File: config.mk
export PLATFORM = asap7
export DESIGN_NAME = voice_allocator_flat
export DESIGN_NICKNAME = d
export VERILOG_FILES = /design/src/rtl/synth_pkg.sv /design/src/rtl/voice_allocator_if.sv /design/src/rtl/rr_arbiter.sv /design/src/rtl/voice_allocator.sv /design/src/flat_wrapper.sv
export SDC_FILE = /design/constraint.sdc
export NUM_CORES = 1
export LEC_CHECK = 0
export BUFFER_PORTS_ARGS = -buffer_cell BUFx2_ASAP7_75t_R
export CAP_MARGIN = 20
export CORE_ASPECT_RATIO = 0.8
export CORE_UTILIZATION = 58
export CORNER = TC
export CTS_BUF_LIST = BUFx8_ASAP7_75t_R
export DETAILED_ROUTE_END_ITERATION = 8
export GPL_TIMING_DRIVEN = 0
export PLACE_DENSITY = 0.81
export SKIP_CTS_REPAIR_TIMING = 1
export SYNTH_ARGS = -nofsm -noshare
export SYNTH_HDL_FRONTEND = slang
export SYNTH_SLANG_ARGS = --single-unit
File: constraint.sdc
# times in ps, capacitances in fF
create_clock -name clk -period 670 [get_ports clk]
set_input_delay 33.5 -clock clk [delete_from_list [all_inputs] [get_ports clk]]
set_output_delay 33.5 -clock clk [all_outputs]
set_load 0.5 [all_outputs]
File: src/rtl/synth_pkg.sv
// Shared constants and per-voice state record for the polyphony scheduler.
package synth_pkg;
  localparam int N_KEYS_DEF   = 8;
  localparam int N_VOICES_DEF = 4;
  localparam int AGE_W        = 8;
  localparam int KEY_W        = $clog2(N_KEYS_DEF);

  typedef struct packed {
    logic             gate;
    logic [KEY_W-1:0] key;
    logic [AGE_W-1:0] age;
  } voice_state_t;
endpackage

File: src/rtl/voice_allocator_if.sv
// Key-pulse inputs and voice-bank outputs of the voice allocator.
interface voice_allocator_if
  import synth_pkg::*;
#(
  parameter int N_KEYS   = N_KEYS_DEF,
  parameter int N_VOICES = N_VOICES_DEF,
  parameter int KW       = $clog2(N_KEYS)
);
  // No back-pressure: key_press/key_release are single-cycle pulses that are always
  // accepted; voice_trig and steal are single-cycle pulses the voice bank must take.
  logic [N_KEYS-1:0]      key_press;
  logic [N_KEYS-1:0]      key_release;
  logic [N_VOICES-1:0]    voice_gate;
  logic [N_VOICES*KW-1:0] voice_key;
  logic [N_VOICES-1:0]    voice_trig;
  logic                   steal;
  logic                   busy;

  modport master (
    output key_press, key_release,
    input  voice_gate, voice_key, voice_trig, steal, busy
  );

  modport slave (
    input  key_press, key_release,
    output voice_gate, voice_key, voice_trig, steal, busy
  );
endinterface

File: src/rtl/rr_arbiter.sv
// Combinational round-robin pick: first asserted request at or after ptr, wrapping.
module rr_arbiter #(
  parameter int N = 8,
  localparam int PW = (N > 1) ? $clog2(N) : 1
) (
  input  logic [N-1:0]  req,
  input  logic [PW-1:0] ptr,
  output logic [N-1:0]  gnt,
  output logic          gnt_valid
);
  logic [PW-1:0] idx;

  always_comb begin
    gnt       = '0;
    gnt_valid = 1'b0;
    idx       = '0;
    for (int i = 0; i < N; i++) begin
      idx = PW'((int'(ptr) + i) % N);
      if (!gnt_valid && req[idx]) begin
        gnt[idx]  = 1'b1;
        gnt_valid = 1'b1;
      end
    end
  end
endmodule

File: src/rtl/voice_allocator.sv
// Polyphony scheduler: one pending key per cycle is placed on a matching, free or oldest voice.
module voice_allocator
  import synth_pkg::*;
#(
  parameter int N_VOICES = N_VOICES_DEF
) (
  input  logic clk,
  input  logic rst,
  voice_allocator_if.slave bus
);
  localparam int N_KEYS = N_KEYS_DEF;
  localparam int VW     = (N_VOICES > 1) ? $clog2(N_VOICES) : 1;

  logic [N_KEYS-1:0]   pending;
  logic [KEY_W-1:0]    rr_ptr;
  voice_state_t        voices [N_VOICES];
  logic [N_VOICES-1:0] trig;
  logic                steal_q;

  logic [N_KEYS-1:0]   gnt;
  logic                gnt_valid;
  logic [KEY_W-1:0]    gnt_key;

  rr_arbiter #(.N(N_KEYS)) u_arb (
    .req       (pending),
    .ptr       (rr_ptr),
    .gnt       (gnt),
    .gnt_valid (gnt_valid)
  );

  always_comb begin
    gnt_key = '0;
    for (int k = 0; k < N_KEYS; k++)
      if (gnt[k]) gnt_key = KEY_W'(k);
  end

  // Voice search: match beats free beats oldest; strict '>' keeps the lowest index on ties.
  logic             match_hit, free_hit, do_steal;
  logic [VW-1:0]    match_v, free_v, old_v, tgt_v;
  logic [AGE_W-1:0] old_age;

  always_comb begin
    match_hit = 1'b0;
    free_hit  = 1'b0;
    match_v   = '0;
    free_v    = '0;
    old_v     = '0;
    old_age   = '0;
    for (int v = 0; v < N_VOICES; v++) begin
      if (!match_hit && voices[v].gate && voices[v].key == gnt_key) begin
        match_hit = 1'b1;
        match_v   = VW'(v);
      end
      if (!free_hit && !voices[v].gate) begin
        free_hit = 1'b1;
        free_v   = VW'(v);
      end
      if (voices[v].age > old_age) begin
        old_age = voices[v].age;
        old_v   = VW'(v);
      end
    end
    tgt_v    = match_hit ? match_v : (free_hit ? free_v : old_v);
    do_steal = gnt_valid && !match_hit && !free_hit;
  end

  always_ff @(posedge clk) begin
    if (rst) begin
      pending <= '0;
      rr_ptr  <= '0;
      trig    <= '0;
      steal_q <= 1'b0;
      for (int v = 0; v < N_VOICES; v++) voices[v] <= '0;
    end else begin
      // A press always (re)arms the request, even against a same-edge release.
      pending <= bus.key_press | (pending & ~bus.key_release & ~gnt);
      if (gnt_valid)
        rr_ptr <= (gnt_key == KEY_W'(N_KEYS - 1)) ? '0 : gnt_key + 1'b1;
      steal_q <= do_steal;
      for (int v = 0; v < N_VOICES; v++) begin
        trig[v] <= 1'b0;
        if (gnt_valid && tgt_v == VW'(v)) begin
          voices[v].gate <= 1'b1;
          voices[v].key  <= gnt_key;
          voices[v].age  <= '0;
          trig[v]        <= 1'b1;
        end else if (voices[v].gate && bus.key_release[voices[v].key]) begin
          voices[v].gate <= 1'b0;
          voices[v].age  <= '0;
        end else if (gnt_valid && voices[v].gate && voices[v].age != '1) begin
          voices[v].age <= voices[v].age + 1'b1;
        end
      end
    end
  end

  always_comb begin
    bus.voice_gate = '0;
    bus.voice_key  = '0;
    for (int v = 0; v < N_VOICES; v++) begin
      bus.voice_gate[v]                  = voices[v].gate;
      bus.voice_key[v*KEY_W +: KEY_W]    = voices[v].key;
    end
  end

  assign bus.voice_trig = trig;
  assign bus.steal      = steal_q;
  assign bus.busy       = |pending;
endmodule

File: src/flat_wrapper.sv
// flat-port wrapper written by rule: the top's interface ports become plain ports
module voice_allocator_flat import synth_pkg::*;
#(
  parameter int N_VOICES = N_VOICES_DEF
)
  (clk, rst, bus_key_press, bus_key_release, bus_voice_gate, bus_voice_key, bus_voice_trig, bus_steal, bus_busy);
  voice_allocator_if #(.N_VOICES(N_VOICES)) bus_i ();
  input  logic clk;
  input  logic rst;
  input wire logic [$bits(bus_i.key_press)-1:0] bus_key_press;
  input wire logic [$bits(bus_i.key_release)-1:0] bus_key_release;
  output wire logic [$bits(bus_i.voice_gate)-1:0] bus_voice_gate;
  output wire logic [$bits(bus_i.voice_key)-1:0] bus_voice_key;
  output wire logic [$bits(bus_i.voice_trig)-1:0] bus_voice_trig;
  output wire logic [$bits(bus_i.steal)-1:0] bus_steal;
  output wire logic [$bits(bus_i.busy)-1:0] bus_busy;
  assign bus_i.key_press = bus_key_press;
  assign bus_i.key_release = bus_key_release;
  assign bus_voice_gate = bus_i.voice_gate;
  assign bus_voice_key = bus_i.voice_key;
  assign bus_voice_trig = bus_i.voice_trig;
  assign bus_steal = bus_i.steal;
  assign bus_busy = bus_i.busy;
  voice_allocator #(.N_VOICES(N_VOICES)) u_core (.clk(clk), .rst(rst), .bus(bus_i));
endmodule
After elaboration in Yosys (flattened, before gate mapping)

Memory sizes are Yosys's and may differ from the RTL's.
Cells that the tools add are included.

Add/sub/neg operators: 12
Magnitude comparators: 24
Eq/ne operators: 12
Muxes and demuxes: 160
Bitwise operators: 36
Reductions and logical operators: 62

Operator list:

| operator              | number |
|---|---|
| $mux W8               | 23 |
| $mux W1               | 98 |
| $or A8 B8 Y8          | 8 |
| $lt A3 B4 Y1 const B  | 12 |
| $logic_and A1 B1 Y1   | 43 |
| $bmux W1 S3           | 12 |
| $mux W3               | 11 |
| $add A8 B1 Y8 const B | 4 |
| $ne A8 B8 Y1 const B  | 4 |
| $demux W1 S3          | 8 |
| $ge A3 B1 Y1 const B  | 8 |
| $gt A8 B8 Y1          | 3 |
| $or A1 B1 Y1          | 24 |
| $logic_not A1 Y1      | 17 |
| $and A8 B8 Y8         | 2 |
| $mux W2               | 8 |
| $not A8 Y8            | 2 |
| $add A3 B3 Y3 const B | 4 |
| $eq A3 B3 Y1          | 4 |
| $gt A8 B1 Y1 const B  | 1 |
| $reduce_or A8 Y1      | 1 |
| $add A3 B1 Y3 const B | 2 |
| $add A3 B2 Y3 const B | 2 |
| $eq A2 B2 Y1 const B  | 2 |
| other kinds (3)       | 3 |

Register bits: 16
Memory bits (writable): 48
Input port bits: 18
Output and inout port bits: 22
Word-level logic and storage cells: 311
Memories kept: 1

Memories:

| name          | depth | width | rd ports | clocked after memory_dff | write ports | RTL line              | text |
|---|---|---|---|---|---|---|---|
| u_core.voices | 4     | 12    | 4        | 0                        | 4           | voice_allocator.sv:16 | `voice_state_t voices [N_VOICES];` |

Logic depth before layout (Yosys ltp)

Gate-level depths: netlist of run 1.

Depth after elaboration: 55
Mapped depth: 22
Gate-level depth less buffers: 16

Modules after synthesis

Synthesis of run 1 repeated with hierarchy kept, for this count alone.

Cells, all modules: 921
Area, all modules: 104.991 µm²

Modules (own cells, without submodules):

| module          | times used | cells an instance | area an instance (µm²) | seq. area each (µm²) |
|---|---|---|---|---|
| voice_allocator | 1          | 737               | 86.649                 | 18.662 |
| rr_arbiter      | 1          | 184               | 18.342                 | 0.000 |

Least setup slack after synthesis of run 1

Ideal clock, no wire load.

Kind: flip-flop to flip-flop
Start: memory u_core.voices[0][7] (netlist bit)
End: memory u_core.voices[0][23] (netlist bit)
Library setup time: 21.2 ps
Arrival time: 666.9 ps
Required time: 648.8 ps
Slack: -18.1 ps
Cell stages (with the launch flop): 22
Period minus slack after synthesis: 688.1 ps
Cell sequence: DFFHQNx1 -> BUFx12f -> XOR2x1 -> OR4x2 -> OA21x2 -> AO32x1 -> AO221x1 -> BUFx6f -> NAND2x1 -> AND5x2 -> AO22x2 -> BUFx6f -> OA21x2 -> AOI211x1 -> OR5x1 -> OA31x2 -> OA21x2 -> OA21x2 -> BUFx6f -> OR3x2 -> BUFx12f -> OAI21x1

RTL lines:

| what            | RTL line |
|---|---|
| start, declared | voice_allocator.sv:16 |

==> results.txt, run 1 <==
Grt ovf - 0
Crit path arrival time - 763 ps
Critical R2R Launch - u_core.voices[0][6]
R2R Path End - u_core.voices[0][0]
Failing checks - setup timing
RSZ-0062 raised after global routing - yes
Overall Global Routing Usage - 0.115
Proportion of synthesized chip area in sequential cells - 0.185
Starting density of the core - 0.591
Global-route wire length before repair - 3520 um
Crit. path cell count - 20
Pin count of the biggest net entering global routing - 12
Ant. Diodes - 0
Leak Pwr - 119 nW
Number of global-route vias before repair - 7090
Slowest cell delay on critical path - 73 ps
Pre-CTS setup slack - -56.4 ps
Max Slew Vio Count - 0
Clock latency at the later pin of the worst-skew pair - 55 ps
Worst EP required - 720 ps
Crit-path max FO - 10
Die Y - 13.8 um
Top-Level Pins - 40
Core ar. - 171 um2
Vias - 8696
Number of nets at the end of the flow - 976
Syn_area_per_cell - 0.118 um2
Final worst slack - -43.6 ps
Most used DFF post-synth - DFFHQNx1
Setup CP Type - flip-flop to flip-flop
Clk sink count - 64
Routed Antenna Nets - 0
TritonCTS clock tree - done
Port Buf Inserts - 37
Rows - 43
Final min period - 714 ps
Seq pwr share - 0.131
Combinational fraction of design power - 0.788
Share of layout cells above drive strength 1 - 0.443
Max_cap viols - 0
R2R Setup Slk - -44 ps
CTS buffer count - 9
Switch Pwr - 0.000564 W
Syn Nets - 872
CP endpoint kind - flip-flop
Most used cell, CP - BUFx6f
TNS Setup - -1852 ps
Slew @ Worst Pin - 107 ps
Cell family contributing the most delay on the critical path - simple AND/OR/NAND/NOR gates
Pre-Repair DR Iteration Count - 4
Final hold violation count - 0
Area Growth Syn to Fin - 13.2%
Clk pwr share - 0.081
Post-DP HPWL - 1710 um
Die area - 231 um2
Cell variety after synth - 53
Fin util - 0.669
DR iter-0 viols - 291
Internal Power - 0.000687 W
Hold Path Class - input port to flip-flop
Critical path cell sequence - XOR2x2 > OR4x2 > OA21x2 > AO32x1 > AO221x1 > BUFx6f > OR2x2 > AO221x2 > AND3x4 > BUFx6f > AO211x2 > AND2x2 > OR5x1 > OR4x1 > NAND3x1 > OA21x2 > BUFx3 > NAND3x1 > BUFx6f > AND2x2
Synth Register Bits - 64
Worst r2r path cells - 20
Final std cells w/o fill - 1049
Residual DRC - 0
CTS clk-pin slew, worst paths - 16 ps
Cells after synthesis - 854
Commonest non-fill, non-tap cell in the layout - BUFx2
Worst hold slack - 6.09 ps
Status - complete, but fails checks
Slew headroom - 0.667
Placed cells - 977
Buf/Inv on CP - 4
Die width - 16.7 um
Async SR Flop Fraction - 0
Clock tree root driver cell - BUFx8
Final period util - 1.07
Wire per inst - 2.21 um
Commonest non-fill, non-tap cells in the layout - 92 x BUFx2, 81 x INVx1, 62 x DFFHQNx1
CP startpoint - u_core.voices[0][6]
Net Sw Frac - 0.451
Worst IR Drop VDD - 6.91 mV
Crit path capture - u_core.voices[0][0]
Skew final - 3.19 ps
Fmax - 1.40 GHz
Maximum level of the CTS H-tree - 3
WL final - 2320 um
Fillers - 866
Pwr dens - 11000 nW/um2
Synth Cell Area - 101 um2
Max clock buf depth - 2
Setup violations, final - 52
GP Congestion - 0.607
Crit-path slowest cell - DFFHQNx2
Critical path startpoint category - flip-flop
Vias per cell - 8.29
Synth warn - 1
[metrics by stage]
step / instance area [um2] / power (W)
after floorplan: 101 / 0.000956
after global placement: 106 / 0.00105
after detailed placement: 106 / 0.00106
after CTS: 108 / 0.00116
after global routing: 114 / 0.00129
final: 114 / 0.00125
[layer usage]
metal,GRT usage,vias up,wire length (um)
M2,0.310,4588,896
M4,0.0264,46,328
M6,0,0,0
M7,0,-,0
M1,-,3327,-
M3,0.206,735,1050
M5,0.0182,0,40
[flip-flops by register name, summed over array words and instances (netlist names)]
name and count:
u_core.rr_ptr 3, u_core.voices 48, u_core.bus.voice_trig 4, u_core.bus.steal 1, u_core.pending 8
[worst min-delay path, cell delays in order]
cell and delay [ps]:
BUFx2 14, OR3x1 16, AOI21x1 9
[power by group through the flow]
stage	clock network, W	logic [W]	registers [W]
floorplan	0	0.000791	0.000165
global placement	0	0.000882	0.000167
detailed placement	0	0.000888	0.000167
CTS	0.000102	0.000890	0.000164
global route	0.000106	0.00102	0.000165
finish	0.000101	0.000987	0.000164
[synthesized netlist by cell type, types with 10 or more instances]
| cell type | instances | share of area |
|---|---|---|
| INVx1 | 82 | 0.036 |
| DFFHQNx1 | 64 | 0.19 |
| OA21x2 | 57 | 0.058 |
| NAND2x1 | 54 | 0.047 |
| AND3x1 | 50 | 0.043 |
| OR3x1 | 50 | 0.043 |
| BUFx2 | 47 | 0.034 |
| OA211x2 | 45 | 0.052 |
| AO21x1 | 44 | 0.038 |
| AND2x2 | 38 | 0.033 |
| NOR2x1 | 34 | 0.029 |
| AO32x1 | 26 | 0.030 |
| AND4x1 | 22 | 0.022 |
| OR2x2 | 21 | 0.018 |
| AOI211x1 | 17 | 0.029 |
| XNOR2x2 | 17 | 0.027 |
| BUFx6f | 13 | 0.019 |
| NOR3x1 | 13 | 0.021 |
| AOI21x1 | 12 | 0.014 |
| AND2x4 | 10 | 0.014 |
| AO221x1 | 10 | 0.014 |
| AOI221x1 | 10 | 0.020 |
| OAI21x1 | 10 | 0.012 |
| OR4x1 | 10 | 0.010 |
[kinds of logic (layout without fill, tap and decap cells)]
group | after synthesis | count (layout) | share of synthesized area
buffers and inverters | 157 | 266 | 0.107
XOR/XNOR | 26 | 26 | 0.0418
adder cells (fa/ha/maj) | 1 | 1 | 0.00130
AND/OR/NAND/NOR | 335 | 335 | 0.328
flip-flops | 64 | 64 | 0.185
AO/OA/AOI/OAI | 271 | 271 | 0.337
[final cells by class]
type / count / area, um2 / area share
inverter: 83 / 3.67 / 0.0322
tap: 86 / 2.51 / 0.0220
multi-input combinational: 633 / 71.8 / 0.629
buffer: 73 / 7.35 / 0.0644
timing repair buffer: 94 / 7.90 / 0.0692
sequential: 64 / 18.7 / 0.164
clock inverter: 6 / 0.423 / 0.00371
clock buffer: 10 / 1.75 / 0.0153
[how the worst min path moves through the flow]
stage	slack, ps	depth (start not counted)	end	startpoint
finish	6	3	u_core.pending[3]	bus_key_release[3]
global route	4	3	u_core.pending[3]	bus_key_release[3]
CTS	-3	3	u_core.pending[5]	bus_key_press[5]
detailed placement	57	3	u_core.pending[0]	bus_key_press[0]
global placement	56	3	u_core.pending[5]	bus_key_press[5]
floorplan	39	2	u_core.pending[0]	bus_key_press[0]
Power figures use the tool's default switching activity.
==> inputs of run 2 (changes only) <==
BUFFER_PORTS_ARGS = -buffer_cell BUFx3_ASAP7_75t_R   (was -buffer_cell BUFx2_ASAP7_75t_R)
HOLD_SLACK_MARGIN = 5.0   (was not set)
==> results.txt, run 2 (synthesis gave the netlist of run 1 again) <==
Fmax - 1.40 GHz (about the same)
Die width - 16.7 um (unchanged)
Pre-CTS setup slack - -59.7 ps (was -56.4 ps)
Setup CP Type - flip-flop to flip-flop (unchanged)
Leak Pwr - 122 nW (was 119 nW)
Max Slew Vio Count - 0 (unchanged)
Die area - 231 um2 (unchanged)
Max clock buf depth - 2 (unchanged)
Fillers - 890 (was 866)
Net Sw Frac - 0.447 (was 0.451)
Share of layout cells above drive strength 1 - 0.448 (was 0.443)
Vias - 8723 (was 8696)
CP endpoint kind - flip-flop (unchanged)
Starting density of the core - 0.591 (unchanged)
Rows - 43 (unchanged)
RSZ-0062 raised after global routing - yes (unchanged)
Final period util - 1.07 (about the same)
Max FFs per register - 48 (unchanged)
Number of global-route vias before repair - 7151 (was 7090)
Commonest non-fill, non-tap cell in the layout - BUFx3 (was BUFx2)
Routed Antenna Nets - 0 (unchanged)
Final worst slack - -44.2 ps (was -43.6 ps)
Worst r2r path cells - 20 (unchanged)
Placed cells - 977 (unchanged)
CTS buffer count - 9 (unchanged)
Worst hold stages - 3 (unchanged)
WL final - 2370 um (was 2320 um)
M4 wire length - 315 um (was 328 um)
Combinational fraction of design power - 0.796 (was 0.788)
Clk sink count - 64 (unchanged)
Number of nets at the end of the flow - 987 (was 976)
Global-route wire length before repair - 3510 um (was 3520 um)
Seq pwr share - 0.128 (was 0.131)
R2R Path End - u_core.voices[0][33] (was u_core.voices[0][0])
DR WL M3 - 1090 um (was 1050 um)
Setup violations, final - 52 (unchanged)
Clock latency at the later pin of the worst-skew pair - 55 ps (about the same)
TritonCTS clock tree - done (unchanged)
Final min period - 714 ps (about the same)
CTS clk-pin slew, worst paths - 17 ps (was 16 ps)
Worst IR Drop VDD - 7.10 mV (was 6.91 mV)
Failing checks - setup timing (unchanged)
Slew @ Worst Pin - 108 ps (was 107 ps)
GP Congestion - 0.603 (was 0.607)
DR iter-0 viols - 291 (unchanged)
Worst EP required - 710 ps (was 720 ps)
Internal Power - 0.000709 W (was 0.000687 W)
Pwr dens - 11100 nW/um2 (was 11000 nW/um2)
Largest register by flop count - u_core.voices (unchanged)
Maximum level of the CTS H-tree - 3 (unchanged)
Skew final - 3.88 ps (was 3.19 ps)
Residual DRC - 0 (unchanged)
Port Buf Inserts - 37 (unchanged)
Clk pwr share - 0.077 (was 0.081)
Pre-Repair DR Iteration Count - 4 (unchanged)
Crit-path max FO - 7 (was 10)
Post-DP HPWL - 1720 um (was 1710 um)
Switch Pwr - 0.000574 W (was 0.000564 W)
Status - complete, but fails checks (unchanged)
Hold Path Class - input port to flip-flop (unchanged)
Hold path startpoint - bus_key_release[5] (was bus_key_release[3])
Ant. Diodes - 0 (unchanged)
R2R Setup Slk - -44 ps (about the same)
Clock tree root driver cell - BUFx8 (unchanged)
Grt ovf - 0 (unchanged)
Pin count of the biggest net entering global routing - 12 (unchanged)
Overall Global Routing Usage - 0.115 (about the same)
Core ar. - 171 um2 (unchanged)
Vias per cell - 8.23 (was 8.29)
Commonest non-fill, non-tap cells in the layout - 92 x BUFx3, 82 x INVx1, 63 x DFFHQNx1 (was 92 x BUFx2, 81 x INVx1, 62 x DFFHQNx1)
Die Y - 13.8 um (unchanged)
M2 wire length - 925 um (was 896 um)
Wire per inst - 2.23 um (was 2.21 um)
Fin util - 0.676 (was 0.669)
Final hold violation count - 0 (unchanged)
Max_cap viols - 0 (unchanged)
Pwr Total - 0.00128 W (was 0.00125 W)
Critical path startpoint category - flip-flop (unchanged)
Hold Path End - u_core.pending[5] (was u_core.pending[3])
Crit path arrival time - 754 ps (was 763 ps)
Final std cells w/o fill - 1060 (was 1049)
Top-Level Pins - 40 (unchanged)
Critical R2R Launch - u_core.voices[0][18] (was u_core.voices[0][6])
Slew headroom - 0.663 (was 0.667)
Area Growth Syn to Fin - 14.4% (was 13.2%)
[run 2: how the worst max path moves through the flow]
stage,start,cells after the start,endpoint
floorplan,u_core.voices[0][7],20,u_core.voices[0][23]
global placement,u_core.voices[0][7],21,u_core.bus.voice_trig[1]
detailed placement,u_core.voices[0][6],18,u_core.bus.voice_trig[1]
CTS,u_core.voices[0][6],18,u_core.voices[0][23]
global route,u_core.voices[0][18],20,u_core.voices[0][33]
finish,u_core.voices[0][18],20,u_core.voices[0][33]
[run 2: layout make-up]
type | count | area, um2 | area share
multi-input cells | 633 | 71.7 | 0.621
repair buffers | 105 | 9.45 | 0.0819
plain buffers | 73 | 7.29 | 0.0632
well taps | 86 | 2.51 | 0.0217
flip-flops and latches | 64 | 18.7 | 0.162
clock inverters | 7 | 0.496 | 0.00430
clock buffers | 9 | 1.57 | 0.0137
inverters | 83 | 3.69 | 0.0320
[run 2: power by group through the flow]
| stage | logic (W) | registers [W] | clock network (W) |
|---|---|---|---|
| 3_5_place_dp | 0.000894 | 0.000167 | 0 |
| 5_1_grt | 0.00106 | 0.000165 | 0.000103 |
| 4_1_cts | 0.000895 | 0.000163 | 0.0000991 |
| 2_1_floorplan | 0.000791 | 0.000165 | 0 |
| 3_3_place_gp | 0.000888 | 0.000167 | 0 |
| 6_report | 0.00102 | 0.000164 | 0.0000983 |
[run 2: per-layer routing]
layer,GRT usage,part of all wire,vias to the layer above
M7,0,0,-
M6,0,0.00084,0
M5,0.0184,0.014,6
M4,0.0253,0.13,45
M3,0.209,0.46,696
M2,0.310,0.39,4624
M1,-,-,3352
[run 2: per-stage QoR]
stage	hold WS, ps	cell area (um2)	setup TNS, ps
2_1_floorplan	38.6	101	-203
3_3_place_gp	55.1	107	-2151
3_5_place_dp	55.3	107	-2431
4_1_cts	-4.67	109	-2438
5_1_grt	9.99	115	-2413
6_report	9.75	115	-1832
[run 2: worst max-delay path, cell delays in order (launching register included)]
cell      delay (ps)
DFFHQNx1          71
XOR2x2            40
OR4x2             60
OA21x2            32
AO32x1            28
AO221x1           36
BUFx6f            22
OR2x2             22
AO221x2           42
AND3x4            37
BUFx6f            21
AO211x2           25
AND2x2            19
OR5x1             60
OR4x1             47
NAND3x1           15
OA21x2            33
BUFx6f            24
NAND3x2           17
BUFx6f            26
AOI211x1          16
